==> src/rtl/face_detection_pkg.sv <==
// rtl/face_detection_pkg.sv - shared state encoding, command bits and register map
package face_detection_pkg;

    typedef enum logic [2:0] {
        ST_IDLE       = 3'd0,
        ST_FEED       = 3'd1,
        ST_WAIT_FRAME = 3'd2,
        ST_COLLECT    = 3'd3,
        ST_DONE       = 3'd4
    } state_t;

    localparam int CMD_START    = 0;
    localparam int CMD_ABORT    = 1;
    localparam int CMD_CLR_DONE = 2;
    localparam int CMD_IRQ_EN   = 3;

    localparam logic [2:0] ADDR_CMD    = 3'd0;
    localparam logic [2:0] ADDR_PIX    = 3'd1;
    localparam logic [2:0] ADDR_STATUS = 3'd2;
    localparam logic [2:0] ADDR_RESULT = 3'd3;
    localparam logic [2:0] ADDR_CNT_LO = 3'd4;
    localparam logic [2:0] ADDR_CNT_HI = 3'd5;

endpackage

==> src/rtl/face_detection_frame_sequencer_if.sv <==
// rtl/face_detection_frame_sequencer_if.sv - host register bus and core-side handshake bundle
interface face_detection_frame_sequencer_if #(
    parameter int ADDR_WIDTH = 3
);
    logic [ADDR_WIDTH-1:0] s_address;
    logic                  s_write;
    logic [7:0]            s_writedata;
    logic                  s_read;
    logic [7:0]            s_readdata;
    logic                  o_irq;
    logic                  o_core_reset;
    logic                  i_core_ready;
    logic                  o_core_pixel_valid;
    logic [7:0]            o_core_pixel;
    logic                  i_core_frame_end;
    logic                  o_core_result_req;
    logic                  i_core_result_valid;
    logic [7:0]            i_core_result_data;
    logic                  i_core_result_end;

    modport slave (
        input  s_address, s_write, s_writedata, s_read,
        output s_readdata, o_irq, o_core_reset,
        input  i_core_ready,
        output o_core_pixel_valid, o_core_pixel,
        input  i_core_frame_end,
        output o_core_result_req,
        input  i_core_result_valid, i_core_result_data, i_core_result_end
    );

    modport master (
        output s_address, s_write, s_writedata, s_read,
        input  s_readdata, o_irq, o_core_reset,
        output i_core_ready,
        input  o_core_pixel_valid, o_core_pixel,
        output i_core_frame_end,
        input  o_core_result_req,
        output i_core_result_valid, i_core_result_data, i_core_result_end
    );
endinterface

==> src/rtl/sync_fifo.sv <==
// rtl/sync_fifo.sv - count-based synchronous FIFO with same-cycle push/pop and flush
module sync_fifo #(
    parameter int WIDTH = 8,
    parameter int DEPTH = 16
) (
    input  logic             s_clk,
    input  logic             s_reset,
    input  logic             flush,
    input  logic             push,
    input  logic [WIDTH-1:0] din,
    input  logic             pop,
    output logic [WIDTH-1:0] dout,
    output logic             full,
    output logic             empty
);
    localparam int AW = (DEPTH > 1) ? $clog2(DEPTH) : 1;

    logic [WIDTH-1:0] mem [DEPTH];
    logic [AW-1:0]    wr_ptr;
    logic [AW-1:0]    rd_ptr;
    logic [AW:0]      count;
    logic             do_push;
    logic             do_pop;

    assign empty   = (count == '0);
    assign full    = (count == (AW+1)'(DEPTH));
    assign do_pop  = pop && !empty;
    // a pop in the same cycle frees the slot a push into a full FIFO needs
    assign do_push = push && (!full || do_pop);
    assign dout    = mem[rd_ptr];

    always_ff @(posedge s_clk or posedge s_reset) begin
        if (s_reset) begin
            wr_ptr <= '0;
            rd_ptr <= '0;
            count  <= '0;
        end else if (flush) begin
            wr_ptr <= '0;
            rd_ptr <= '0;
            count  <= '0;
        end else begin
            if (do_push) wr_ptr <= wr_ptr + AW'(1);
            if (do_pop)  rd_ptr <= rd_ptr + AW'(1);
            case ({do_push, do_pop})
                2'b10:   count <= count + (AW+1)'(1);
                2'b01:   count <= count - (AW+1)'(1);
                default: count <= count;
            endcase
        end
    end

    always_ff @(posedge s_clk) begin
        if (do_push && !flush) mem[wr_ptr] <= din;
    end
endmodule

==> src/rtl/face_detection_frame_sequencer.sv <==
// rtl/face_detection_frame_sequencer.sv - host register front end that feeds one frame to the core and collects results
module face_detection_frame_sequencer
    import face_detection_pkg::*;
#(
    parameter int ADDR_WIDTH   = 3,
    parameter int PIX_DEPTH    = 16,
    parameter int RES_DEPTH    = 16,
    parameter int FRAME_PIXELS = 19200,
    parameter int CNT_W        = 16
) (
    input  logic s_clk,
    input  logic s_reset,
    face_detection_frame_sequencer_if.slave bus
);
    state_t             state;
    state_t             state_next;
    logic [CNT_W-1:0]   pix_count;
    logic [15:0]        cnt_ext;
    logic               overflow;
    logic               irq_en;
    logic               core_reset;
    logic               pixel_valid;
    logic [7:0]         pixel;
    logic [7:0]         readdata;

    logic               cmd_wr, start, abort, clr_done;
    logic               pix_wr, res_rd;
    logic               pix_push, pix_pop, pix_drop, pix_full, pix_empty;
    logic               res_push, res_pop, res_drop, res_full, res_empty;
    logic [7:0]         pix_dout, res_dout;
    logic               frame_last, short_frame, start_ok, done;

    assign cmd_wr   = bus.s_write && (bus.s_address == ADDR_WIDTH'(ADDR_CMD));
    assign start    = cmd_wr && bus.s_writedata[CMD_START];
    assign abort    = cmd_wr && bus.s_writedata[CMD_ABORT];
    assign clr_done = cmd_wr && bus.s_writedata[CMD_CLR_DONE];
    assign pix_wr   = bus.s_write && (bus.s_address == ADDR_WIDTH'(ADDR_PIX));
    assign res_rd   = bus.s_read && (bus.s_address == ADDR_WIDTH'(ADDR_RESULT));

    assign done     = (state == ST_DONE);
    assign start_ok = start && !abort && (state == ST_IDLE || state == ST_DONE);

    assign pix_pop    = (state == ST_FEED) && !pix_empty && bus.i_core_ready;
    assign frame_last = pix_pop && (pix_count == CNT_W'(FRAME_PIXELS - 1));
    assign pix_push   = pix_wr && (state == ST_IDLE || state == ST_FEED) && (!pix_full || pix_pop);
    assign pix_drop   = pix_wr && !pix_push;

    assign res_pop  = res_rd && !res_empty;
    assign res_push = (state == ST_COLLECT) && bus.i_core_result_valid && (!res_full || res_pop);
    assign res_drop = (state == ST_COLLECT) && bus.i_core_result_valid && !res_push;

    // a frame_end before the last pixel went out marks a short frame
    assign short_frame = (state == ST_FEED) && bus.i_core_frame_end && !frame_last;

    sync_fifo #(.WIDTH(8), .DEPTH(PIX_DEPTH)) u_pix_fifo (
        .s_clk(s_clk), .s_reset(s_reset), .flush(abort),
        .push(pix_push), .din(bus.s_writedata),
        .pop(pix_pop), .dout(pix_dout), .full(pix_full), .empty(pix_empty)
    );

    sync_fifo #(.WIDTH(8), .DEPTH(RES_DEPTH)) u_res_fifo (
        .s_clk(s_clk), .s_reset(s_reset), .flush(abort),
        .push(res_push), .din(bus.i_core_result_data),
        .pop(res_pop), .dout(res_dout), .full(res_full), .empty(res_empty)
    );

    always_comb begin
        state_next = state;
        if (abort) begin
            state_next = ST_IDLE;
        end else begin
            case (state)
                ST_IDLE:       if (start) state_next = ST_FEED;
                ST_FEED:       if (frame_last) state_next = ST_WAIT_FRAME;
                               else if (bus.i_core_frame_end) state_next = ST_COLLECT;
                ST_WAIT_FRAME: if (bus.i_core_frame_end) state_next = ST_COLLECT;
                ST_COLLECT:    if (bus.i_core_result_end) state_next = ST_DONE;
                ST_DONE:       if (start) state_next = ST_FEED;
                               else if (clr_done) state_next = ST_IDLE;
                default:       state_next = ST_IDLE;
            endcase
        end
    end

    always_ff @(posedge s_clk or posedge s_reset) begin
        if (s_reset) begin
            state       <= ST_IDLE;
            pix_count   <= '0;
            overflow    <= 1'b0;
            irq_en      <= 1'b0;
            core_reset  <= 1'b0;
            pixel_valid <= 1'b0;
            pixel       <= '0;
        end else begin
            state       <= state_next;
            core_reset  <= abort;
            pixel_valid <= pix_pop && !abort;
            if (pix_pop) pixel <= pix_dout;
            if (cmd_wr) irq_en <= bus.s_writedata[CMD_IRQ_EN];

            if (abort || start_ok)  pix_count <= '0;
            else if (pix_pop)       pix_count <= pix_count + CNT_W'(1);

            if (abort || start_ok)  overflow <= 1'b0;
            else if (pix_drop || res_drop || short_frame) overflow <= 1'b1;
        end
    end

    assign cnt_ext = 16'(pix_count);

    always_ff @(posedge s_clk or posedge s_reset) begin
        if (s_reset) begin
            readdata <= '0;
        end else if (bus.s_read) begin
            case (bus.s_address)
                ADDR_WIDTH'(ADDR_STATUS): readdata <= {3'(state), irq_en, res_empty, pix_full, overflow, done};
                ADDR_WIDTH'(ADDR_RESULT): readdata <= res_pop ? res_dout : 8'h00;
                ADDR_WIDTH'(ADDR_CNT_LO): readdata <= cnt_ext[7:0];
                ADDR_WIDTH'(ADDR_CNT_HI): readdata <= cnt_ext[15:8];
                default:                  readdata <= 8'h00;
            endcase
        end
    end

    assign bus.s_readdata         = readdata;
    assign bus.o_irq              = done && irq_en;
    assign bus.o_core_reset       = core_reset;
    assign bus.o_core_pixel_valid = pixel_valid;
    assign bus.o_core_pixel       = pixel;
    assign bus.o_core_result_req  = (state == ST_COLLECT) && !res_full;
endmodule

==> src/flat_wrapper.sv <==
// flat-port wrapper written by rule: the top's interface ports become plain ports
module face_detection_frame_sequencer_flat import face_detection_pkg::*;
#(
    parameter int ADDR_WIDTH   = 3,
    parameter int PIX_DEPTH    = 16,
    parameter int RES_DEPTH    = 16,
    parameter int FRAME_PIXELS = 19200,
    parameter int CNT_W        = 16
)
  (s_clk, s_reset, bus_s_address, bus_s_write, bus_s_writedata, bus_s_read, bus_s_readdata, bus_o_irq, bus_o_core_reset, bus_i_core_ready, bus_o_core_pixel_valid, bus_o_core_pixel, bus_i_core_frame_end, bus_o_core_result_req, bus_i_core_result_valid, bus_i_core_result_data, bus_i_core_result_end);
  face_detection_frame_sequencer_if #(.ADDR_WIDTH(ADDR_WIDTH)) bus_i ();
  input  logic s_clk;
  input  logic s_reset;
  input wire logic [$bits(bus_i.s_address)-1:0] bus_s_address;
  input wire logic [$bits(bus_i.s_write)-1:0] bus_s_write;
  input wire logic [$bits(bus_i.s_writedata)-1:0] bus_s_writedata;
  input wire logic [$bits(bus_i.s_read)-1:0] bus_s_read;
  output wire logic [$bits(bus_i.s_readdata)-1:0] bus_s_readdata;
  output wire logic [$bits(bus_i.o_irq)-1:0] bus_o_irq;
  output wire logic [$bits(bus_i.o_core_reset)-1:0] bus_o_core_reset;
  input wire logic [$bits(bus_i.i_core_ready)-1:0] bus_i_core_ready;
  output wire logic [$bits(bus_i.o_core_pixel_valid)-1:0] bus_o_core_pixel_valid;
  output wire logic [$bits(bus_i.o_core_pixel)-1:0] bus_o_core_pixel;
  input wire logic [$bits(bus_i.i_core_frame_end)-1:0] bus_i_core_frame_end;
  output wire logic [$bits(bus_i.o_core_result_req)-1:0] bus_o_core_result_req;
  input wire logic [$bits(bus_i.i_core_result_valid)-1:0] bus_i_core_result_valid;
  input wire logic [$bits(bus_i.i_core_result_data)-1:0] bus_i_core_result_data;
  input wire logic [$bits(bus_i.i_core_result_end)-1:0] bus_i_core_result_end;
  assign bus_i.s_address = bus_s_address;
  assign bus_i.s_write = bus_s_write;
  assign bus_i.s_writedata = bus_s_writedata;
  assign bus_i.s_read = bus_s_read;
  assign bus_s_readdata = bus_i.s_readdata;
  assign bus_o_irq = bus_i.o_irq;
  assign bus_o_core_reset = bus_i.o_core_reset;
  assign bus_i.i_core_ready = bus_i_core_ready;
  assign bus_o_core_pixel_valid = bus_i.o_core_pixel_valid;
  assign bus_o_core_pixel = bus_i.o_core_pixel;
  assign bus_i.i_core_frame_end = bus_i_core_frame_end;
  assign bus_o_core_result_req = bus_i.o_core_result_req;
  assign bus_i.i_core_result_valid = bus_i_core_result_valid;
  assign bus_i.i_core_result_data = bus_i_core_result_data;
  assign bus_i.i_core_result_end = bus_i_core_result_end;
  face_detection_frame_sequencer #(.ADDR_WIDTH(ADDR_WIDTH), .PIX_DEPTH(PIX_DEPTH), .RES_DEPTH(RES_DEPTH), .FRAME_PIXELS(FRAME_PIXELS), .CNT_W(CNT_W)) u_core (.s_clk(s_clk), .s_reset(s_reset), .bus(bus_i));
endmodule
==> config.mk <==
export PLATFORM = ihp-sg13g2
export DESIGN_NAME = face_detection_frame_sequencer_flat
export DESIGN_NICKNAME = d
export VERILOG_FILES = /design/src/rtl/face_detection_pkg.sv /design/src/rtl/face_detection_frame_sequencer_if.sv /design/src/rtl/sync_fifo.sv /design/src/rtl/face_detection_frame_sequencer.sv /design/src/flat_wrapper.sv
export SDC_FILE = /design/constraint.sdc
export NUM_CORES = 1
export LEC_CHECK = 0
export ABC_CLOCK_PERIOD_IN_PS = 2200
export BUFFER_PORTS_ARGS = -buffer_cell sg13g2_buf_2
export CORE_ASPECT_RATIO = 1.1
export CORE_MARGIN = 24
export CORE_UTILIZATION = 58
export CTS_BUF_LIST = sg13g2_buf_8 sg13g2_buf_16
export CTS_CLUSTER_DIAMETER = 200
export DETAILED_ROUTE_END_ITERATION = 10
export PLACE_DENSITY = 0.84
export SLEW_MARGIN = 20
export SYNTH_ARGS = -nofsm -noshare
export SYNTH_HDL_FRONTEND = slang
export SYNTH_SLANG_ARGS = --single-unit
==> constraint.sdc <==
create_clock -name s_clk -period 2.2 [get_ports s_clk]
set_clock_uncertainty 0.1 [all_clocks]
set_input_delay 0.22 -clock s_clk [delete_from_list [all_inputs] [get_ports s_clk]]
set_output_delay 0.22 -clock s_clk [all_outputs]
set_load 0.03 [all_outputs]
==> ihp-sg13g2_excerpts/config.mk <==
# From ihp-sg13g2/config.mk (excerpt)
# A value set with ?= is a default, which the design's own settings replace.
export DONT_USE_CELLS += \
sg13g2_lgcp_1 \
sg13g2_sighold \
sg13g2_slgcp_1 \
sg13g2_dfrbp_2
export MIN_ROUTING_LAYER    ?= Metal2
export MAX_ROUTING_LAYER    ?= Metal5
==> ihp-sg13g2_excerpts/tech.lef <==
# From ihp-sg13g2/lef/sg13g2_tech.lef (excerpt)
LAYER Metal1
  TYPE ROUTING ;
  DIRECTION HORIZONTAL ;
  PITCH 0.42 ;
  WIDTH 0.16 ;
END Metal1
LAYER Metal2
  TYPE ROUTING ;
  DIRECTION VERTICAL ;
  PITCH 0.48 ;
  WIDTH 0.20 ;
END Metal2
LAYER Metal3
  TYPE ROUTING ;
  DIRECTION HORIZONTAL ;
  PITCH 0.42 ;
  WIDTH 0.20 ;
END Metal3
LAYER Metal4
  TYPE ROUTING ;
  DIRECTION VERTICAL ;
  PITCH 0.48 ;
  WIDTH 0.20 ;
END Metal4
LAYER Metal5
  TYPE ROUTING ;
  DIRECTION HORIZONTAL ;
  PITCH 0.42 ;
  WIDTH 0.20 ;
END Metal5
# From ihp-sg13g2/lef/sg13g2_stdcell.lef (excerpt)
SITE CoreSite
  CLASS CORE ;
  SIZE 0.48 BY 3.78 ;
END CoreSite
==> ihp-sg13g2_excerpts/setRC.tcl <==
# From ihp-sg13g2/setRC.tcl (excerpt)
# kohm/um and pF/um, for estimates until the routed wires are extracted.
set_layer_rc -layer Metal2 -resistance 2.53519E-03 -capacitance 1.69121E-04
set_layer_rc -layer Metal3 -resistance 1.54329E-03 -capacitance 1.82832E-04
set_layer_rc -layer Metal4 -resistance 6.31424E-04 -capacitance 1.66454E-04
set_layer_rc -layer Metal5 -resistance 6.84051E-04 -capacitance 8.57431E-05
set_wire_rc -signal -resistance 2.07259E-03 -capacitance 1.73072E-04
set_wire_rc -clock -resistance 2.48603E-03 -capacitance 1.44812E-04
==> ihp-sg13g2_excerpts/cells.lib <==
/* Excerpt of the cell library that the flow read, with its values unchanged. It holds, for a
   selection of cell families, the type with the most instances after synthesis of the first run. It
   also covers part of the worst setup path after layout of the first run. Delay tables are given
   for some arcs of that path, cut to the rows and columns near its slews and loads. Where several
   tables fit an arc's edges, the slowest sets its delay; tables that set no delay on this path are
   left out. Further tables are examples, with their first few index points only. Everything else is
   left out. */
/* ihp-sg13g2/lib/sg13g2_stdcell_typ_1p20V_25C.lib */
library (sg13g2_stdcell_typ_1p20V_25C) {
  delay_model : table_lookup;
  capacitive_load_unit (1,pf);
  leakage_power_unit : "1pW";
  time_unit : "1ns";
  voltage_unit : "1V";
  input_threshold_pct_fall : 50;
  input_threshold_pct_rise : 50;
  nom_temperature : 25;
  nom_voltage : 1.2;
  output_threshold_pct_fall : 50;
  output_threshold_pct_rise : 50;
  slew_lower_threshold_pct_fall : 20;
  slew_lower_threshold_pct_rise : 20;
  slew_upper_threshold_pct_fall : 80;
  slew_upper_threshold_pct_rise : 80;
  operating_conditions (sg13g2_stdcell_typ_1p20V_25C) {
    process : 1;
    temperature : 25;
    voltage : 1.2;
  }
  power_lut_template (POWER_7x7ds1) {
    variable_1 : input_transition_time;
    variable_2 : total_output_net_capacitance;
  }
  lu_table_template (TIMING_DELAY_7x7ds1) {
    variable_1 : input_net_transition;
    variable_2 : total_output_net_capacitance;
  }
  power_lut_template (passive_POWER_7x1ds1) {
    variable_1 : input_transition_time;
  }
  cell (sg13g2_a21oi_2) {
    area : 14.5152;
    pin (Y) {
      direction : "output";
      function : "!((A1*A2)+B1)";
      timing () {
        related_pin : "B1";
        timing_sense : negative_unate;
        timing_type : combinational;
        when : "(A1 * !A2)";
        cell_rise (TIMING_DELAY_7x7ds1) {
          index_1 ("0.0966, 0.174, 0.3294");
          index_2 ("0.0468, 0.078");
          values ( \
            "0.212434, 0.303201", \
            "0.246335, 0.338157", \
            "0.305888, 0.406276" \
          );
        }
      }
    }
    pin (A1) {
      direction : "input";
      capacitance : 0.00581304;
      rise_capacitance : 0.00575811;
      fall_capacitance : 0.00586796;
    }
    pin (A2) {
      direction : "input";
      capacitance : 0.00608028;
      rise_capacitance : 0.00617136;
      fall_capacitance : 0.0059892;
    }
    pin (B1) {
      direction : "input";
      capacitance : 0.00564011;
      rise_capacitance : 0.00578165;
      fall_capacitance : 0.00549856;
    }
  }
  cell (sg13g2_buf_1) {
    area : 7.2576;
    cell_leakage_power : 110.317;
    pin (X) {
      direction : "output";
      function : "A";
      timing () {
        related_pin : "A";
        timing_sense : positive_unate;
        timing_type : combinational;
        cell_rise (TIMING_DELAY_7x7ds1) {
          index_1 ("0.0966, 0.174, 0.3294");
          index_2 ("0.039, 0.0648");
          values ( \
            "0.192875, 0.26469", \
            "0.214343, 0.286279", \
            "0.246186, 0.317797" \
          );
        }
      }
    }
    pin (A) {
      direction : "input";
      capacitance : 0.00226339;
      rise_capacitance : 0.00229273;
      fall_capacitance : 0.00223405;
    }
  }
  cell (sg13g2_dfrbpq_1) {
    area : 48.9888;
    cell_leakage_power : 510.516;
    pin (Q) {
      direction : "output";
      function : "IQ";
      timing () {
        related_pin : "CLK";
        timing_sense : non_unate;
        timing_type : rising_edge;
        cell_rise (TIMING_DELAY_7x7ds1) {
          index_1 ("0.0186, 0.0966");
          index_2 ("0.001, 0.0234, 0.039, 0.0648");
          values ( \
            "0.156312, 0.221556, 0.264872, 0.336742", \
            "0.193883, 0.259702, 0.303134, 0.374646" \
          );
        }
      }
    }
    pin (CLK) {
      direction : "input";
      capacitance : 0.00276968;
      rise_capacitance : 0.00296935;
      fall_capacitance : 0.00253673;
      internal_power () {
        rise_power (passive_POWER_7x1ds1) {
          index_1 ("0.0186, 0.0966, 0.174");
          values ( \
            "0.0110468, 0.0106605, 0.0106869" \
          );
        }
      }
    }
    pin (D) {
      direction : "input";
      capacitance : 0.00141962;
      rise_capacitance : 0.00140953;
      fall_capacitance : 0.00142972;
    }
    pin (RESET_B) {
      direction : "input";
      capacitance : 0.00508666;
      rise_capacitance : 0.00509659;
      fall_capacitance : 0.00507838;
    }
    ff (IQ,IQN) {
      clear : "RESET_B'";
      clocked_on : "CLK";
      next_state : "D";
    }
  }
  cell (sg13g2_mux2_1) {
    area : 18.144;
    cell_leakage_power : 246.339;
    pin (X) {
      direction : "output";
      function : "(!S*A0)+(S*A1)";
      timing () {
        related_pin : "S";
        timing_sense : negative_unate;
        timing_type : combinational;
        when : "(A0 * !A1)";
        cell_fall (TIMING_DELAY_7x7ds1) {
          index_1 ("0.0966, 0.174, 0.3294, 0.6408");
          index_2 ("0.001, 0.0234");
          values ( \
            "0.171992, 0.237997", \
            "0.193266, 0.259153", \
            "0.223782, 0.289763", \
            "0.268417, 0.334422" \
          );
        }
      }
      internal_power () {
        related_pin : "S";
        rise_power (POWER_7x7ds1) {
          index_1 ("0.0186, 0.0966, 0.174");
          index_2 ("0.001, 0.0234");
          values ( \
            "0.00907677, 0.00945737", \
            "0.00898543, 0.00934673", \
            "0.00895423, 0.00924473" \
          );
        }
      }
    }
    pin (A0) {
      direction : "input";
      capacitance : 0.00278055;
      rise_capacitance : 0.00282301;
      fall_capacitance : 0.00273808;
    }
    pin (A1) {
      direction : "input";
      capacitance : 0.00288461;
      rise_capacitance : 0.0029269;
      fall_capacitance : 0.00284232;
    }
    pin (S) {
      direction : "input";
      capacitance : 0.00505031;
      rise_capacitance : 0.00509659;
      fall_capacitance : 0.00500403;
    }
  }
  cell (sg13g2_nand3_1) {
    area : 9.072;
    cell_leakage_power : 87.1848;
    pin (Y) {
      direction : "output";
      function : "!(A*B*C)";
      timing () {
        related_pin : "C";
        timing_sense : negative_unate;
        timing_type : combinational;
        cell_fall (TIMING_DELAY_7x7ds1) {
          index_1 ("0.0186, 0.0966, 0.174");
          index_2 ("0.001, 0.0234");
          values ( \
            "0.0571511, 0.192513", \
            "0.0828929, 0.223763", \
            "0.099889, 0.250183" \
          );
        }
      }
    }
    pin (A) {
      direction : "input";
      capacitance : 0.00287977;
      rise_capacitance : 0.00291574;
      fall_capacitance : 0.0028438;
    }
    pin (B) {
      direction : "input";
      capacitance : 0.00300949;
      rise_capacitance : 0.00311491;
      fall_capacitance : 0.00290407;
    }
    pin (C) {
      direction : "input";
      capacitance : 0.00297917;
      rise_capacitance : 0.00310025;
      fall_capacitance : 0.00285809;
    }
  }
  cell (sg13g2_nand4_1) {
    area : 10.8864;
    pin (Y) {
      direction : "output";
      function : "!(A*B*C*D)";
      timing () {
        related_pin : "D";
        timing_sense : negative_unate;
        timing_type : combinational;
        cell_fall (TIMING_DELAY_7x7ds1) {
          index_1 ("0.174, 0.3294, 0.6408");
          index_2 ("0.001, 0.0234");
          values ( \
            "0.1265, 0.313436", \
            "0.15249, 0.354015", \
            "0.187634, 0.422377" \
          );
        }
      }
    }
    pin (A) {
      direction : "input";
      capacitance : 0.00287103;
      rise_capacitance : 0.00290247;
      fall_capacitance : 0.00283958;
    }
    pin (B) {
      direction : "input";
      capacitance : 0.00301034;
      rise_capacitance : 0.00310698;
      fall_capacitance : 0.00291369;
    }
    pin (C) {
      direction : "input";
      capacitance : 0.00302907;
      rise_capacitance : 0.00313842;
      fall_capacitance : 0.00291972;
    }
    pin (D) {
      direction : "input";
      capacitance : 0.00299934;
      rise_capacitance : 0.00312127;
      fall_capacitance : 0.00287742;
    }
  }
  cell (sg13g2_nor2_1) {
    area : 7.2576;
    cell_leakage_power : 82.9235;
    pin (Y) {
      direction : "output";
      function : "!(A+B)";
      timing () {
        related_pin : "B";
        timing_sense : negative_unate;
        timing_type : combinational;
        cell_rise (TIMING_DELAY_7x7ds1) {
          index_1 ("0.0966, 0.174, 0.3294, 0.6408");
          index_2 ("0.001, 0.0234, 0.039");
          values ( \
            "0.0583183, 0.203188, 0.293381", \
            "0.0706742, 0.236449, 0.327929", \
            "0.0875366, 0.294866, 0.395804", \
            "0.110238, 0.382659, 0.507416" \
          );
        }
      }
    }
    pin (A) {
      direction : "input";
      capacitance : 0.00304068;
      rise_capacitance : 0.00301218;
      fall_capacitance : 0.00306918;
    }
    pin (B) {
      direction : "input";
      capacitance : 0.00291906;
      rise_capacitance : 0.00299277;
      fall_capacitance : 0.00284534;
    }
  }
}
; Yosys cells after proc, flatten, opt, wreduce, memory -nomap -nowiden
; Memory sizes are Yosys's and may differ from the RTL's. A register that Yosys moved wholly into a read port is not among the register bits.
; Index checks and enable logic that the tools add are counted.
[op_classes]
mux = 30
reduce_logical = 59
add_sub_neg = 9
n_eq_ne = 19
[op_table]
columns = operator, n
row1 = two-way mux 16 bit, 2
row2 = two-way mux 4 bit, 8
row3 = case mux 8 bit (4 select lines), 1
row4 = logical AND 1 bit, 29
row5 = two-way mux 3 bit, 7
row6 = case mux 5 bit (2 select lines), 2
row7 = "adder 16 x 1 -> 16 bit, second input constant", 1
row8 = "adder 4 x 1 -> 4 bit, second input constant", 4
row9 = "== test 16 x 15 -> 1 bit, second input constant", 1
row10 = case mux 3 bit (5 select lines), 1
row11 = "== test 3 x 2 -> 1 bit, second input constant", 4
row12 = nonzero test 2 bit, 6
row13 = "adder 5 x 1 -> 5 bit, second input constant", 2
row14 = "== test 5 bit, second input constant", 2
row15 = logical NOT 5 bit, 2
row16 = two-way mux 5 bit, 2
row17 = "subtractor 5 x 1 -> 5 bit, second input constant", 2
row18 = "== test 3 bit, second input constant", 3
row19 = logical OR 1 bit, 9
row20 = logical NOT 1 bit, 8
row21 = two-way mux 8 bit, 1
row22 = "== test 3 x 1 -> 1 bit, second input constant", 2
row23 = logical NOT 3 bit, 2
row24 = two-way mux 1 bit, 6
row25 = 7 further kinds, 10
[word_totals]
elab_cells = 132
ramBits = 256
n_memories = 2
in_bits = 27
out_inout_bits = 20
register_bits = 57
[mem_list]
columns = memory, depth, word_bits, rd, rd_clocked_by_memory_dff, wr, line
row1 = u_core.u_pix_fifo.mem, 16, 8, 1, 1, 1, sync_fifo.sv:18  ; logic [WIDTH-1:0] mem [DEPTH];
row2 = u_core.u_res_fifo.mem, 16, 8, 1, 0, 1, sync_fifo.sv:18

; Depth between registers and ports, before layout
; Gate-level depths: netlist of the first run.
[depth]
ltp_word = 12
mapped_depth = 12
depth_no_buf = 8

; Modules after synthesis
; Synthesis of the first run repeated with hierarchy kept, for this count alone.
[hier_totals]
hier_cells = 1159
area_unflattened_um2 = 28318.3
[modules_own_cells]
columns = module, area_each_um2, cells_per_inst, seq_area_each_um2, instances
row1 = sync_fifo at u_core.u_pix_fifo, 12317.8, 481, 6907.4, 1
row2 = sync_fifo at u_core.u_res_fifo, 12294.3, 472, 6907.4, 1
row3 = face_detection_frame_sequencer, 3706.2, 206, 1910.6, 1

; Least setup slack after synthesis of the first run
; Ideal clock, no wire load.
[synth_path]
kind = in2reg
startpoint = input bus_s_address[1]
endpoint = register u_core.u_pix_fifo.count[4]
arrival_ps = 1338
setup_slack_ps = 640
cell_stages = 10
setup_time_ps = 122
required_ps = 1978
path_buffers = 2
cell_sequence = nand2b_2 > nor3_2 > and2_1 > buf_2 > nand2b_1 > inv_1 > a21o_1 > buf_4 > nor4_2 > mux2_1
[synth_between]
elab_chain_cells = 8
word_cells_on_any_way = 13
classes_between = eq/ne (3) / mux (2) / reduce/logical (8)
[synth_rtl]
columns = item, line
row1 = start: declaration, flat_wrapper.sv:14  ; input wire logic [$bits(bus_i.s_address)-1:0] bus_s_address;
row2 = == test 3 x 1 -> 1 bit, face_detection_frame_sequencer.sv:37  ; assign pix_wr = bus.s_write && (bus.s_address == ADDR_WIDTH'(ADDR_PIX));
row3 = logical AND 1 bit, face_detection_frame_sequencer.sv:37
row4 = logical AND 1 bit (2 in a row), face_detection_frame_sequencer.sv:45  ; assign pix_push = pix_wr && (state == ST_IDLE || state == ST_FEED) && (!pix_full || pix_pop);
row5 = logical AND 1 bit, sync_fifo.sv:29  ; assign do_push = push && (!full || do_pop);
row6 = == test 2 x 1 -> 1 bit or == test 2 bit (tied branches), sync_fifo.sv:44  ; case ({do_push, do_pop})
row7 = case mux 5 bit (2 select lines), sync_fifo.sv:44
row8 = two-way mux 5 bit, sync_fifo.sv:37  ; end else if (flush) begin
row9 = end signal: assignment, sync_fifo.sv:45  ; 2'b10: count <= count + (AW+1)'(1);
row10 = end signal: assignment, sync_fifo.sv:46  ; 2'b01: count <= count - (AW+1)'(1);
row11 = end signal: assignment, sync_fifo.sv:47  ; default: count <= count;
row12 = end: declaration, sync_fifo.sv:21  ; logic [AW:0] count;
; Several ways; a longest one is shown, not always the timed one.
; A chain may end at the register's enable or synchronous reset.

; Final worst setup path of the first run
[layout_path]
startpoint = register u_core.state[0]
endpoint = memory u_core.u_res_fifo.mem[7][2]
[layout_between]
elab_chain_cells = 7
[layout_rtl]
columns = item, line
row1 = start: declaration, face_detection_frame_sequencer.sv:15  ; state_t state;
row2 = start signal: assignment, face_detection_frame_sequencer.sv:95  ; state <= state_next;
row3 = == test 3 x 2 -> 1 bit, face_detection_frame_sequencer.sv:49  ; assign res_push = (state == ST_COLLECT) && bus.i_core_result_valid && (!res_full || res_pop);
row4 = logical AND 1 bit (2 in a row), face_detection_frame_sequencer.sv:49
row5 = logical AND 1 bit, sync_fifo.sv:29
row6 = logical AND 1 bit, sync_fifo.sv:53  ; if (do_push && !flush) mem[wr_ptr] <= din;
row7 = two-way mux 1 bit, sync_fifo.sv:53
row8 = two-way mux 1 bit (implied by the code), sync_fifo.sv:53
row9 = end: declaration, sync_fifo.sv:18
; No other way between the ends.

; The excerpt's cells in the synthesized netlist of the first run
[synth_cell_usage]
columns = lib_cell, n, total_area_um2
row1 = dfrbpq_1, 321, 15725.4
row2 = mux2_1, 283, 5134.8
row3 = buf_1, 74, 537.1
row4 = nor2_1, 66, 479.0
row5 = nand3_1, 23, 208.7
row6 = nand4_1, 17, 185.1
row7 = a21oi_2, 2, 29.0
row8 = types not in the excerpt (29), 348, 5767.6
row9 = all cells, 1134, 28066.6

; Worst setup path after layout of the first run, arc by arc
; With extracted wires. A load is pins plus wire; the timer also models wire resistance, so a delay can differ from the table's value at that load.
[layout_path_start]
kind = reg2reg
launch_clk_at_ns = 0.3178
[layout_path_arcs]
columns = lib_cell, arc, edges, wire_delay_in_ns, in_slew_ns, output_load_pF, cell_delay_ns
row1 = dfrbpq_1, CLK to Q, rise to rise, 0.0000, 0.0285, 0.0299, 0.2442
row2 = nor2b_2, B_N to Y, rise to rise, 0.0004, 0.1268, 0.0193, 0.1806
row3 = nand3_1, C to Y, rise to fall, 0.0001, 0.1017, 0.0174, 0.1878
row4 = a21oi_2, B1 to Y, fall to rise, 0.0001, 0.1799, 0.0479, 0.2509
row5 = nand4_1, D to Y, rise to fall, 0.0020, 0.2283, 0.0142, 0.2492
row6 = nor2_1, B to Y, fall to rise, 0.0001, 0.1983, 0.0084, 0.1306
row7 = buf_1, A to X, rise to rise, 0.0001, 0.1114, 0.0602, 0.2549
row8 = mux2_1, S to X, rise to fall, 0.0020, 0.2493, 0.0041, 0.2172
[layout_capture]
arrival_ns = 2.0380
required_ns = 2.2914
setup_slack_ns = 0.2534

==> impl_results.rst, run 1 <==
.. list-table::
   :header-rows: 1

   * - Metric
     - Value
   * - Maximum clock frequency
     - between 500 and 600 MHz
   * - PD cells
     - 586 mW/mm^2
   * - Post-synthesis compound-gate area fraction
     - 0.0250
   * - Fraction of power consumed by sequential logic
     - 0.531
   * - Final wirelength
     - 45,400 um
   * - Count of maximum capacitance violations
     - 0
   * - Diode insertion count for antenna repair
     - 0
   * - Well-tap cell count
     - 0
   * - Buffer type at the clock tree root
     - buf_8
   * - Grt total ovfl
     - 0
   * - Internal power summed over all cells
     - approximately 0.015 W
   * - Clock latency of the later-clocked register in the worst-skew pair
     - ~0.32 ns
   * - Final-stage net count
     - between 1.5k and 2k
   * - Clock tree from TritonCTS
     - done
   * - Proportion of power drawn by combinational gates
     - 0.194
   * - Slew headroom
     - 0.756
   * - Cells traversed along the worst timing path
     - nor2b_2 > nand3_1 > a21oi_2 > nand4_1 > nor2_1 > buf_1 > mux2_1
   * - Cts repair resizes
     - 0
   * - Hold Path Class
     - in2reg
   * - Vias after detailed routing
     - 9,393
   * - Switching share of total power
     - 0.194
   * - Kind of start point of the critical path
     - register
   * - Clock power share
     - 0.274
   * - Number of antenna violations at the first check in global routing
     - 0
   * - Mapped Avg Cell Area
     - ~25 sq um
   * - Unique cell type count in the Yosys netlist
     - 36
   * - Ports placed on the boundary
     - 47
   * - Minimum period implied by the final worst setup slack
     - 1.95 ns
   * - Fraction of layout instances using a drive strength above 1
     - 0.0814
   * - Overall power consumption
     - approximately 0.019 W
   * - Largest net degree at the start of global routing
     - 9
   * - Post-DR wirelength/cell
     - around 30 um
   * - Vias per cell
     - 6.27
   * - Final sum of negative setup slack
     - 0 ns
   * - Number of filler instances in the final layout
     - roughly 1.9k
   * - Final period utilization
     - 0.885
   * - Synthesized-area fraction occupied by xor and xnor cells
     - 0.0165
   * - Dpl cell area
     - ~0.030 sq mm
   * - Worst min-delay path startpoint
     - bus_s_writedata[7]
   * - # setup viols final
     - 0
   * - Area Overhead vs Synth
     - 16.5%
   * - Multiplexer share of the synthesized area
     - 0.285
   * - Delay of the slowest cell on the worst path
     - 0.25 ns
   * - Post-Syn Instances
     - about 1.1k
   * - Crit Path Class
     - reg2reg
   * - Number of buffers and inverters on the critical path
     - 1
   * - Simple-gate share of the synthesized area
     - 0.0677
   * - Final Slew Violations
     - 0
   * - Warning count from the yosys run
     - 1
   * - Die ar.
     - between 0.07 and 0.08 sq mm
   * - Max-fanout violation count
     - 0
   * - Worst-path fanout max
     - 8
   * - Synth Cell Area
     - about 0.028 sq mm
   * - Number of sinks on the clock net
     - ~320
   * - Maximum count of clock buffers along a single path
     - 3
   * - WP data arrival
     - 2.04 ns
   * - Total track usage
     - 0.0837
   * - Worst hold slack
     - around 0.039 ns
   * - Slowest stage cell, crit path
     - a21oi_2
   * - Number of detailed-route iterations in the first pass
     - 5
   * - Crit path capture type
     - register
   * - Final hold viol count
     - 0
   * - Post-route DRC violation count
     - 0
   * - Global-route wire length before repair
     - 71,100 um
   * - Gate family responsible for the most delay along the worst path
     - simple AND/OR/NAND/NOR gates
   * - CP Data Required Time
     - 2.29 ns
   * - Slew at the pin closest to its max-slew limit
     - around 0.6 ns
   * - Final weighted congestion of routability-driven global placement
     - roughly 0.46
   * - Run status
     - completed
   * - Starting density of the core
     - 0.591
   * - Site row count
     - 60
   * - Synthesized flop and latch total
     - about 320
   * - Cell area after layout
     - 0.0327 sq mm
   * - Vert. Die Dim
     - ~280 um
   * - Die Span X
     - around 260 um
   * - Initial DRC count
     - slightly above 400
   * - Post-synth top flop
     - dfrbpq_1
   * - VDD IR-drop max
     - approximately 0.011 V
   * - Leakage power
     - around 1200 nW
   * - Remaining antenna violation count after routing
     - 0
   * - Vias in the first global route
     - approximately 10k
   * - Critical Path Source
     - u_core.state[0]$_DFFE_PP0P_
   * - Number of buffers inserted during clock tree synthesis
     - 50
   * - DPL Wire Length
     - between 30,000 and 40,000 um
   * - Reg-to-Reg Start
     - u_core.state[0]$_DFFE_PP0P_
   * - Portion of the post-synthesis area used by sequential elements
     - 0.560
   * - Power spent charging and discharging nets
     - between 0.003 and 0.004 W
   * - Std-Cell Core Area
     - roughly 0.047 sq mm
   * - Main combinational cell family by area after synthesis
     - multiplexers
   * - Number of buffer cells added on primary ports
     - 46
   * - Unrepaired setup endpoints after global routing
     - false
   * - Maximum level of the CTS H-tree
     - 3
   * - Worst-path clk slew
     - ~0.030 ns
[worst register-to-register path, stage delays in order, from the launching register on]
cell	delay [ns]
dfrbpq_1	0.24
nor2b_2	0.18
nand3_1	0.19
a21oi_2	0.25
nand4_1	0.25
nor2_1	0.13
buf_1	0.25
mux2_1	0.22
[cell families after synthesis]
logic type      after synthesis
compound gates               65
xor+xnor                     32
buf+inv                     149
flops                       321
mux                         358
other cells                   1
simple gates                208
[repair_timing]
item,4_1_cts,5_1_grt
setup buffers,0,0
hold buffers,9,1
endpoints found under the hold margin,18,1
[path summary, 6_finish.rpt]
check | end | slack, ns | cells past startpoint
setup / recovery | u_core.u_res_fifo.mem[7][2]$_DFFE_PP_ | 0.25 | 7
hold / removal | u_core.u_pix_fifo.mem[0][7]$_DFFE_PP_ | 0.04 | 2
setup reg to reg | u_core.u_res_fifo.mem[7][2]$_DFFE_PP_ | 0.25 | 7
hold reg to reg | u_core.bus.s_readdata[6]$_DFFE_PP0P_ | 0.20 | 2
max in group asynchronous | u_core.bus.o_core_pixel[0]$_DFFE_PP0P_ | 1.31 | 4
min in group asynchronous | u_core.cnt_ext[4]$_DFFE_PP0P_ | 0.14 | 2
[cells in the mapped netlist, types with 7 or more instances]
cell	n	share of area
a21o_1	7	0.0032
a21oi_1	13	0.0042
a221oi_1	11	0.0057
a22oi_1	9	0.0035
and2_1	12	0.0039
and3_1	7	0.0032
buf_1	74	0.019
buf_2	31	0.010
buf_4	18	0.0093
dfrbpq_1	321	0.56
inv_1	23	0.0045
mux2_1	283	0.18
mux4_1	75	0.10
nand2_1	23	0.0059
nand2b_1	14	0.0045
nand3_1	23	0.0074
nand3b_1	7	0.0032
nand4_1	17	0.0066
nor2_1	66	0.017
nor2b_1	9	0.0029
nor3_1	7	0.0023
nor4_1	8	0.0031
o21ai_1	23	0.0074
xnor2_1	11	0.0057
xor2_1	21	0.011
[sequential cells by signal, summed over array words and instances (netlist names)]
signal	flops
u_core.overflow	1
u_core.u_res_fifo.wr_ptr	4
u_core.cnt_ext	16
u_core.u_pix_fifo.mem	128
u_core.bus.o_core_reset	1
u_core.bus.o_core_pixel_valid	1
u_core.u_res_fifo.count	5
u_core.u_res_fifo.mem	128
u_core.state	3
u_core.u_pix_fifo.count	5
u_core.u_pix_fifo.wr_ptr	4
u_core.bus.s_readdata	8
u_core.bus.o_core_pixel	8
u_core.u_pix_fifo.rd_ptr	4
u_core.irq_en	1
u_core.u_res_fifo.rd_ptr	4
[metrics by stage]
| stage | util | cells | setup slack, ns |
|---|---|---|---|
| 2_1_floorplan | - | 1389 | 0.535 |
| 3_3_place_gp | 0.634 | 1430 | 0.178 |
| 3_5_place_dp | 0.634 | 1430 | 0.172 |
| 4_1_cts | 0.689 | 1498 | 0.271 |
| 5_1_grt | 0.689 | 1499 | 0.107 |
| 6_report | 0.689 | 1499 | 0.253 |
[area by class of cell]
type	count	area, sq um	area share
timing repair buffer	177	1500	0.0458
sequential	321	15700	0.481
inverter	23	125	0.00383
clock inverter	1	5.44	0.000166
tie	256	1860	0.0568
multi-input combinational	663	11100	0.338
clock buffer	58	2430	0.0745
[cell usage in the layout, fill, tap and decap left out, types with 14 or more instances in the layout]
master,netlist,layout
buf_16,0,49
o21ai_1,23,23
buf_2,31,54
mux4_1,75,75
buf_1,74,111
nor2_1,66,66
inv_1,23,24
xor2_1,21,21
mux2_1,283,283
nand2_1,23,23
nand3_1,23,23
nand4_1,17,17
tiehi,1,256
dfrbpq_1,321,321
nand2b_1,14,14
[per-layer routing]
metal | vias to the layer above | wire (um) | global-route usage
Metal2 | 4359 | 25500 | 0.218
Metal5 | - | 0 | 0
Metal1 | 4878 | - | -
Metal4 | 0 | 1110 | 0.000786
Metal3 | 156 | 18900 | 0.126
[power by group through the flow]
stage | Clock [W] | Sequential (W) | Combinational, W
CTS | 0.00530 | 0.0102 | 0.00373
global placement | 0 | 0.0102 | 0.00364
finish | 0.00526 | 0.0102 | 0.00373
floorplan | 0 | 0.00998 | 0.00320
detailed placement | 0 | 0.0102 | 0.00370
global route | 0.00550 | 0.0103 | 0.00399
No activity file was read; power rests on OpenSTA's default activity.
==> run 2: changes to the inputs <==
--- a/config.mk
+++ b/config.mk
@@ -7,7 +7,6 @@
 export LEC_CHECK = 0
 export ABC_CLOCK_PERIOD_IN_PS = 2200
 export BUFFER_PORTS_ARGS = -buffer_cell sg13g2_buf_2
-export CORE_ASPECT_RATIO = 1.1
 export CORE_MARGIN = 24
 export CORE_UTILIZATION = 58
 export CTS_BUF_LIST = sg13g2_buf_8 sg13g2_buf_16
==> run 2 against run 1 <==
Against the previous run: sequential power barely moved; die area hardly changed; via count up 0.63%; clock power barely moved; critical path depth is the same; maximum frequency decreased by 3.3%; final cell count is 0.27% higher; global-route usage about the same; register-to-register slack worse by 0.07 ns; routed wire length increased by 1.6%; non-clock buffer count rose by 4; critical endpoint is now u_core.u_res_fifo.mem[6][2]$_DFFE_PP_; largest power group unchanged.
==> impl_results.rst, run 2 (synthesized netlist as in run 1, its figures left out) <==
.. list-table::
   :header-rows: 1

   * - Metric
     - Value
   * - Final Slew Violations
     - 0 (unchanged)
   * - PD cells
     - 585 mW/mm^2 (was 586 mW/mm^2)
   * - Final wirelength
     - 46,200 um (was 45,400 um)
   * - Count of maximum capacitance violations
     - 0 (unchanged)
   * - Clock tree from TritonCTS
     - done (unchanged)
   * - Remaining antenna violation count after routing
     - 0 (unchanged)
   * - Final weighted congestion of routability-driven global placement
     - 0.483 (was 0.464)
   * - Well-tap cell count
     - 0 (unchanged)
   * - Critical Path Source
     - u_core.state[0]$_DFFE_PP0P_ (unchanged)
   * - Dpl cell area
     - 0.0301 sq mm (about the same)
   * - Grt total ovfl
     - 0 (unchanged)
   * - Diode insertion count for antenna repair
     - 0 (unchanged)
   * - Slew headroom
     - 0.816 (was 0.756)
   * - Minimum period implied by the final worst setup slack
     - 2.01 ns (was 1.95 ns)
   * - Final Instance Count excl. Fillers
     - 1,503 (was 1,499)
   * - Final period utilization
     - 0.915 (was 0.885)
   * - Worst min-delay path startpoint
     - bus_s_writedata[6] (was bus_s_writedata[7])
   * - Die ar.
     - 0.0718 sq mm (about the same)
   * - Largest net degree at the start of global routing
     - 9 (unchanged)
   * - Total track usage
     - 0.0840 (was 0.0837)
   * - Leakage power
     - 1150 nW (was 1170 nW)
   * - Clock latency of the later-clocked register in the worst-skew pair
     - 0.32 ns (about the same)
   * - Kind of start point of the critical path
     - register (unchanged)
   * - Initial DRC count
     - 461 (was 407)
   * - Final hold viol count
     - 0 (unchanged)
   * - Vias after detailed routing
     - 9,452 (was 9,393)
   * - Number of filler instances in the final layout
     - 1,945 (was 1,896)
   * - Number of antenna violations at the first check in global routing
     - 0 (unchanged)
   * - Unrepaired setup endpoints after global routing
     - false (unchanged)
   * - Number of buffers inserted during clock tree synthesis
     - 50 (unchanged)
   * - Site row count
     - 57 (was 60)
   * - Fraction of layout instances using a drive strength above 1
     - 0.0845 (was 0.0814)
   * - Reg-to-Reg Start
     - u_core.state[0]$_DFFE_PP0P_ (unchanged)
   * - Starting density of the core
     - 0.593 (was 0.591)
   * - WP data arrival
     - 2.11 ns (was 2.04 ns)
   * - Vias in the first global route
     - 10.2k (was 10.1k)
   * - Final sum of negative setup slack
     - 0 ns (unchanged)
   * - Crit path capture type
     - register (unchanged)
   * - Worst-path fanout max
     - 8 (unchanged)
   * - Global-route wire length before repair
     - 72,500 um (was 71,100 um)
   * - Crit Path Class
     - reg2reg (unchanged)
   * - Die Span X
     - 268 um (was 258 um)
   * - Maximum count of clock buffers along a single path
     - 3 (unchanged)
   * - Slew at the pin closest to its max-slew limit
     - 0.462 ns (was 0.611 ns)
   * - Worst-path clk slew
     - 0.03 ns (about the same)
   * - Number of hold buffers added after CTS
     - 10 (was 9)
   * - Number of buffer cells added on primary ports
     - 46 (unchanged)
   * - VDD IR-drop max
     - 0.00623 V (was 0.0115 V)
   * - Post-route DRC violation count
     - 0 (unchanged)
   * - Final-stage net count
     - 1,523 (was 1,519)
   * - Std-Cell Core Area
     - 0.0474 sq mm (was 0.0475 sq mm)
   * - Cell area after layout
     - 0.0328 sq mm (was 0.0327 sq mm)
   * - DPL Wire Length
     - 34,600 um (was 33,700 um)
   * - Maximum level of the CTS H-tree
     - 3 (unchanged)
   * - # setup viols final
     - 0 (unchanged)
   * - Run status
     - completed (unchanged)
   * - Post-Place Cells
     - 1,431 (was 1,430)
   * - Vias per cell
     - 6.29 (was 6.27)
   * - Cts repair resizes
     - 0 (unchanged)
   * - Buffer type at the clock tree root
     - buf_8 (unchanged)
   * - Ports placed on the boundary
     - 47 (unchanged)
   * - Number of sinks on the clock net
     - 321 (unchanged)
   * - Most common cell after layout, fill and taps aside
     - dfrbpq_1 (unchanged)
   * - Maximum clock frequency
     - 497 MHz (was 514 MHz)
   * - Post-DR wirelength/cell
     - 30.7 um (was 30.3 um)
   * - Worst hold slack
     - 0.0271 ns (was 0.0385 ns)
   * - Commonest cells after routing, fill and taps aside
     - dfrbpq_1, mux2_1, tiehi, buf_1, mux4_1 (unchanged)
   * - Number of setup buffers added after CTS
     - 0 (unchanged)
   * - CP Data Required Time
     - 2.29 ns (about the same)
   * - Hold Path Class
     - in2reg (unchanged)
   * - Area Overhead vs Synth
     - 16.8% (was 16.5%)
   * - Number of detailed-route iterations in the first pass
     - 5 (unchanged)
   * - Max-fanout violation count
     - 0 (unchanged)
   * - Vert. Die Dim
     - 268 um (was 279 um)
-- run 2: cell count changes in the layout (fill, tap and decap cells not counted) --
| cell | delta |
|---|---|
| buf_8 | +1 |
| dlygate4sd3_1 | +3 |
| buf_1 | -4 |
| buf_2 | +3 |
| buf_4 | +1 |
-- run 2: routing by layer --
layer / wire, um / share of wire / track usage
Metal4: 1210 / 0.026 / 0.00125
Metal2: 26000 / 0.56 / 0.219
Metal3: 18900 / 0.41 / 0.126
Metal5: 0 / 0 / 0
-- run 2: area by class of cell --
type / instances / area, sq um / share of cell area
flip-flops and latches: 321 / 15700 / 0.480
repair buffers: 181 / 1580 / 0.0483
multi-input cells: 663 / 11100 / 0.337
clock buffers: 58 / 2430 / 0.0743
clock inverters: 1 / 5.44 / 0.000166
tie cells: 256 / 1860 / 0.0567
inverters: 23 / 125 / 0.00382
-- run 2: worst max-delay path, cell delays in order, from the launching register on --
cell	delay, ns
dfrbpq_1	0.24
nor2b_2	0.18
nand3_1	0.20
a21oi_2	0.25
nand4_1	0.28
nor2_1	0.09
buf_1	0.31
mux2_1	0.24
-- run 2: through the flow --
| step | power (W) | setup slack (ns) | utilization |
|---|---|---|---|
| 5_1_grt | 0.0197 | 0.0659 | 0.692 |
| 3_3_place_gp | 0.0138 | 0.277 | 0.636 |
| 3_5_place_dp | 0.0139 | 0.219 | 0.636 |
| 6_report | 0.0192 | 0.188 | 0.692 |
| 4_1_cts | 0.0192 | 0.218 | 0.691 |
| 2_1_floorplan | 0.0132 | 0.535 | - |
-- run 2: final timing paths --
kind | slack, ns | depth (start not counted) | endpoint
min | 0.03 | 2 | u_core.u_pix_fifo.mem[1][6]$_DFFE_PP_
min reg2reg | 0.20 | 2 | u_core.bus.s_readdata[7]$_DFFE_PP0P_
max reg2reg | 0.19 | 7 | u_core.u_res_fifo.mem[6][2]$_DFFE_PP_
min in group asynchronous | 0.15 | 2 | u_core.cnt_ext[1]$_DFFE_PP0P_
max | 0.19 | 7 | u_core.u_res_fifo.mem[6][2]$_DFFE_PP_
max in group asynchronous | 1.21 | 5 | u_core.u_res_fifo.wr_ptr[2]$_DFFE_PP0P_
-- run 2: report_power, final --
| part | switching (W) | internal [W] |
|---|---|---|
| registers | 0.000602 | 0.00959 |
| clock network | 0.00173 | 0.00352 |
| logic | 0.00139 | 0.00234 |
| total | 0.00373 | 0.0154 |
==> run 3: changes to the inputs <==
--- a/config.mk
+++ b/config.mk
@@ -5,6 +5,7 @@
 export SDC_FILE = /design/constraint.sdc
 export NUM_CORES = 1
 export LEC_CHECK = 0
+export ABC_AREA = 1
 export ABC_CLOCK_PERIOD_IN_PS = 2200
 export BUFFER_PORTS_ARGS = -buffer_cell sg13g2_buf_2
 export CORE_MARGIN = 24
==> run 3 against run 2 <==
Against the previous run: non-clock buffer count increased by 46; cell area rose by 0.99%; hold slack improved by 0.0099 ns; critical path depth up 4; core utilization increased by 0.53 points; routed wire length increased by 25%; first-iteration DRC count rose by 140%; highest routed layer is now Metal5; count of clock-buffer cells in the layout stayed put; sequential cell count stayed put; via count rose by 47%; power fell by 7.3%.
==> impl_results.rst, run 3 <==
.. list-table::
   :header-rows: 1

   * - Metric
     - Value
   * - Most used standard cell by instance count after synthesis
     - nand2_1 (was dfrbpq_1)
   * - Cells traversed along the worst timing path
     - inv_4 > nor2_2 > nand3_1 > nor2_2 > inv_2 > nor2_2 > buf_1 > nand3_1 > buf_2 > nand2_1 > o21ai_1 (was nor2b_2 > nand3_1 > a21oi_2 > nand4_1 > nor2_1 > buf_1 > mux2_1)
   * - Leakage power
     - 1110 nW (was 1150 nW)
   * - Die ar.
     - 0.0722 sq mm (was 0.0718 sq mm)
   * - CP Data Required Time
     - 2.29 ns (about the same)
   * - Post-Syn Instances
     - 1,776 (was 1,134)
   * - Final sum of negative setup slack
     - 0 ns (unchanged)
   * - Slowest stage cell, crit path
     - nand3_1 (was buf_1)
   * - Number of hold buffers added after CTS
     - 2 (was 10)
   * - Overall power consumption
     - 0.0178 W (was 0.0192 W)
   * - Final hold viol count
     - 0 (unchanged)
   * - Most common cell after layout, fill and taps aside
     - nand2_1 (was dfrbpq_1)
   * - Number of setup buffers added after CTS
     - 0 (unchanged)
   * - Worst-path fanout max
     - 8 (unchanged)
   * - Maximum level of the CTS H-tree
     - 3 (unchanged)
   * - Cell type with the highest occurrence count on the critical path
     - nor2_2
   * - WP data arrival
     - 2.02 ns (was 2.11 ns)
   * - Worst slack at placement
     - 0.309 ns (was 0.219 ns)
   * - Diode insertion count for antenna repair
     - 0 (unchanged)
   * - Synthesized flop and latch total
     - 321 (unchanged)
   * - Count of cells along the worst register-to-register path
     - 11 (was 7)
   * - Vias per cell
     - 6.32 (was 6.29)
   * - Metal4 WL
     - 5180 um (was 1210 um)
   * - Crit path capture type
     - register (unchanged)
   * - Buffer type at the clock tree root
     - buf_8 (unchanged)
   * - Kind of start point of the critical path
     - register (unchanged)
   * - Maximum count of clock buffers along a single path
     - 3 (unchanged)
   * - Final period utilization
     - 0.875 (was 0.915)
   * - Proportion of power drawn by combinational gates
     - 0.176 (was 0.194)
   * - Post-Place Cells
     - 2,131 (was 1,431)
   * - Unrepaired setup endpoints after global routing
     - false (unchanged)
   * - Register-to-Register Setup Slack
     - 0.27 ns (was 0.19 ns)
   * - Number of buffers and inverters on the critical path
     - 4 (was 1)
   * - Switching share of total power
     - 0.237 (was 0.194)
   * - Largest net degree at the start of global routing
     - 9 (unchanged)
   * - Ports placed on the boundary
     - 47 (unchanged)
   * - Post-route DRC violation count
     - 0 (unchanged)
   * - Slew at the pin closest to its max-slew limit
     - 0.445 ns (was 0.462 ns)
   * - Max-fanout violation count
     - 0 (unchanged)
   * - Commonest cells after routing, fill and taps aside
     - nand2_1, o21ai_1, dfrbpq_1, tiehi, buf_1 (was dfrbpq_1, mux2_1, tiehi, buf_1, mux4_1)
   * - Vias in the first global route
     - 13.3k (was 10.2k)
   * - Number of sinks on the clock net
     - 321 (unchanged)
   * - Area Overhead vs Synth
     - 17.3% (was 16.8%)
   * - Warning count from the yosys run
     - 1 (unchanged)
   * - Final setup margin
     - 0.274 ns (was 0.188 ns)
   * - Grt total ovfl
     - 0 (unchanged)
   * - Final Slew Violations
     - 0 (unchanged)
   * - Routed wire length on Metal3
     - 23,200 um (was 18,900 um)
   * - Remaining antenna violation count after routing
     - 0 (unchanged)
   * - Count of maximum capacitance violations
     - 0 (unchanged)
   * - DPL Wire Length
     - 43,200 um (was 34,600 um)
   * - Maximum clock frequency
     - 519 MHz (was 497 MHz)
   * - Well-tap cell count
     - 0 (unchanged)
   * - Final weighted congestion of routability-driven global placement
     - 0.471 (was 0.483)
   * - Portion of the post-synthesis area used by sequential elements
     - 0.557 (was 0.560)
   * - Fraction of layout instances using a drive strength above 1
     - 0.0703 (was 0.0845)
   * - Reg-to-Reg Start
     - u_core.state[1]$_DFFE_PP0P_ (was u_core.state[0]$_DFFE_PP0P_)
   * - Most common library cells after synthesis
     - nand2_1, o21ai_1, dfrbpq_1 (was dfrbpq_1, mux2_1, mux4_1)
   * - Crit Path Class
     - reg2reg (unchanged)
   * - Cts repair resizes
     - 0 (unchanged)
   * - Post-synth top flop
     - dfrbpq_1 (unchanged)
   * - Vias after detailed routing
     - 13.8k (was 9,452)
   * - Worst min-delay path startpoint
     - bus_i_core_result_end (was bus_s_writedata[6])
   * - Cell type with the highest aggregate area in the netlist
     - dfrbpq_1 (unchanged)
   * - Std-Cell Core Area
     - 0.0475 sq mm (was 0.0474 sq mm)
   * - Internal power summed over all cells
     - 0.0136 W (was 0.0154 W)
   * - Slew headroom
     - 0.823 (was 0.816)
   * - End point of the most critical hold path
     - u_core.state[1]$_DFFE_PP0P_ (was u_core.u_pix_fifo.mem[1][6]$_DFFE_PP_)
   * - Total track usage
     - 0.104 (was 0.0840)
   * - Number of antenna violations at the first check in global routing
     - 0 (unchanged)
   * - Vert. Die Dim
     - 269 um (was 268 um)
   * - Final Instance Count excl. Fillers
     - 2,192 (was 1,503)
   * - Site row count
     - 57 (unchanged)
   * - Minimum period implied by the final worst setup slack
     - 1.93 ns (was 2.01 ns)
   * - R2r endpoint
     - u_core.u_res_fifo.mem[7][5]$_DFFE_PP_ (was u_core.u_res_fifo.mem[6][2]$_DFFE_PP_)
   * - Synth Cell Area
     - 0.0282 sq mm (was 0.0281 sq mm)
   * - Final-stage net count
     - 2,212 (was 1,523)
   * - Initial DRC count
     - 1,122 (was 461)
   * - Area share of the leading cell type in the synthesized netlist
     - 0.557 (was 0.560)
   * - VDD IR-drop max
     - 0.0271 V (was 0.00623 V)
   * - # setup viols final
     - 0 (unchanged)
   * - PD cells
     - 537 mW/mm^2 (was 585 mW/mm^2)
   * - Run status
     - completed (unchanged)
   * - Number of detailed-route iterations in the first pass
     - 6 (was 5)
   * - Number of buffer cells added on primary ports
     - 46 (unchanged)
   * - Metal2 wire length
     - 29,400 um (was 26,000 um)
   * - Starting density of the core
     - 0.595 (was 0.593)
   * - Power spent charging and discharging nets
     - 0.00421 W (was 0.00373 W)
   * - Clock latency of the later-clocked register in the worst-skew pair
     - 0.32 ns (about the same)
   * - Clock power share
     - 0.296 (was 0.274)
   * - Global-route wire length before repair
     - 90,700 um (was 72,500 um)
   * - Unique cell type count in the Yosys netlist
     - 32 (was 36)
   * - Gate family responsible for the most delay along the worst path
     - simple AND/OR/NAND/NOR gates (unchanged)
   * - Worst-path clk slew
     - 0.03 ns (about the same)
   * - Hold Path Class
     - in2reg (unchanged)
   * - Post-DR wirelength/cell
     - 26.4 um (was 30.7 um)
   * - Worst hold slack
     - 0.0370 ns (was 0.0271 ns)
   * - Die Span X
     - 269 um (was 268 um)
   * - Delay of the slowest cell on the worst path
     - 0.31 ns (about the same)
   * - Number of buffers inserted during clock tree synthesis
     - 50 (unchanged)
   * - Hold path depth
     - 3 (was 2)
   * - Clock tree from TritonCTS
     - done (unchanged)
   * - Critical Path Source
     - u_core.state[1]$_DFFE_PP0P_ (was u_core.state[0]$_DFFE_PP0P_)
   * - Final wirelength
     - 57,800 um (was 46,200 um)
   * - Mapped Avg Cell Area
     - 15.9 sq um (was 24.8 sq um)
   * - Area contributors post-synth
     - dfrbpq_1, o21ai_1, nand2_1 (was dfrbpq_1, mux2_1, mux4_1)
   * - Fraction of power consumed by sequential logic
     - 0.529 (was 0.532)
-- run 3: final cells by class --
class                           count  area, sq um
Sequential cell                   321        15700
Fill cell                        2095        14400
Multi-Input combinational cell   1234        10800
Clock buffer                       58         2430
Tie cell                          256         1860
Timing Repair Buffer              227         1760
Inverter                           95          532
Clock inverter                      1         5.44
-- run 3: kinds of logic (layout without fill, tap and decap cells) --
family                 Yosys count  after routing  share of synthesized area
buffers and inverters          220            381                     0.0601
other                            1            256                   0.000257
AO/OA/AOI/OAI                  465            465                      0.157
XOR/XNOR                         4              4                    0.00206
flip-flops                     321            321                      0.557
AND/OR/NAND/NOR                765            765                      0.224
-- run 3: stage by stage --
| step | instance area (sq um) | utilization |
|---|---|---|
| finish | 33100 | 0.698 |
| global route | 33100 | 0.698 |
| global placement | 30600 | 0.645 |
| floorplan | 30100 | - |
| CTS | 33100 | 0.698 |
| detailed placement | 30600 | 0.645 |
-- run 3: how the worst max path moves through the flow --
stage | to | slack [ns] | depth (start not counted)
3_5_place_dp | u_core.u_res_fifo.mem[7][5]$_DFFE_PP_ | 0.31 | 11
3_3_place_gp | u_core.u_res_fifo.mem[7][0]$_DFFE_PP_ | 0.40 | 11
4_1_cts | u_core.u_res_fifo.mem[7][5]$_DFFE_PP_ | 0.30 | 11
6_report | u_core.u_res_fifo.mem[7][5]$_DFFE_PP_ | 0.27 | 11
2_1_floorplan | u_core.bus.o_core_pixel[0]$_DFFE_PP0P_ | 0.53 | 1
5_1_grt | u_core.u_res_fifo.mem[7][6]$_DFFE_PP_ | 0.10 | 10
-- run 3: worst register-to-register path: cells and delay by family, from the launching register on --
kind / cells / stage delay (ns)
AND/OR/NAND/NOR: 6 / 0.89
buffers and inverters: 4 / 0.50
flip-flops: 1 / 0.23
AO/OA/AOI/OAI: 1 / 0.07
-- run 3: power by group through the flow --
| stage | registers, W | logic [W] | clock network [W] |
|---|---|---|---|
| 2_1_floorplan | 0.00934 | 0.00211 | 0 |
| 3_3_place_gp | 0.00942 | 0.00292 | 0 |
| 3_5_place_dp | 0.00945 | 0.00302 | 0 |
| 4_1_cts | 0.00939 | 0.00306 | 0.00526 |
| 5_1_grt | 0.00946 | 0.00346 | 0.00549 |
| 6_report | 0.00940 | 0.00313 | 0.00526 |
-- run 3: per-layer routing --
metal   GRT usage  part of all wire  vias to the layer above
Metal5          0           0.00062                        -
Metal4    0.00896             0.090                        4
Metal3      0.149              0.40                      736
Metal2      0.271              0.51                     6307
Metal1          -                 -                     6801
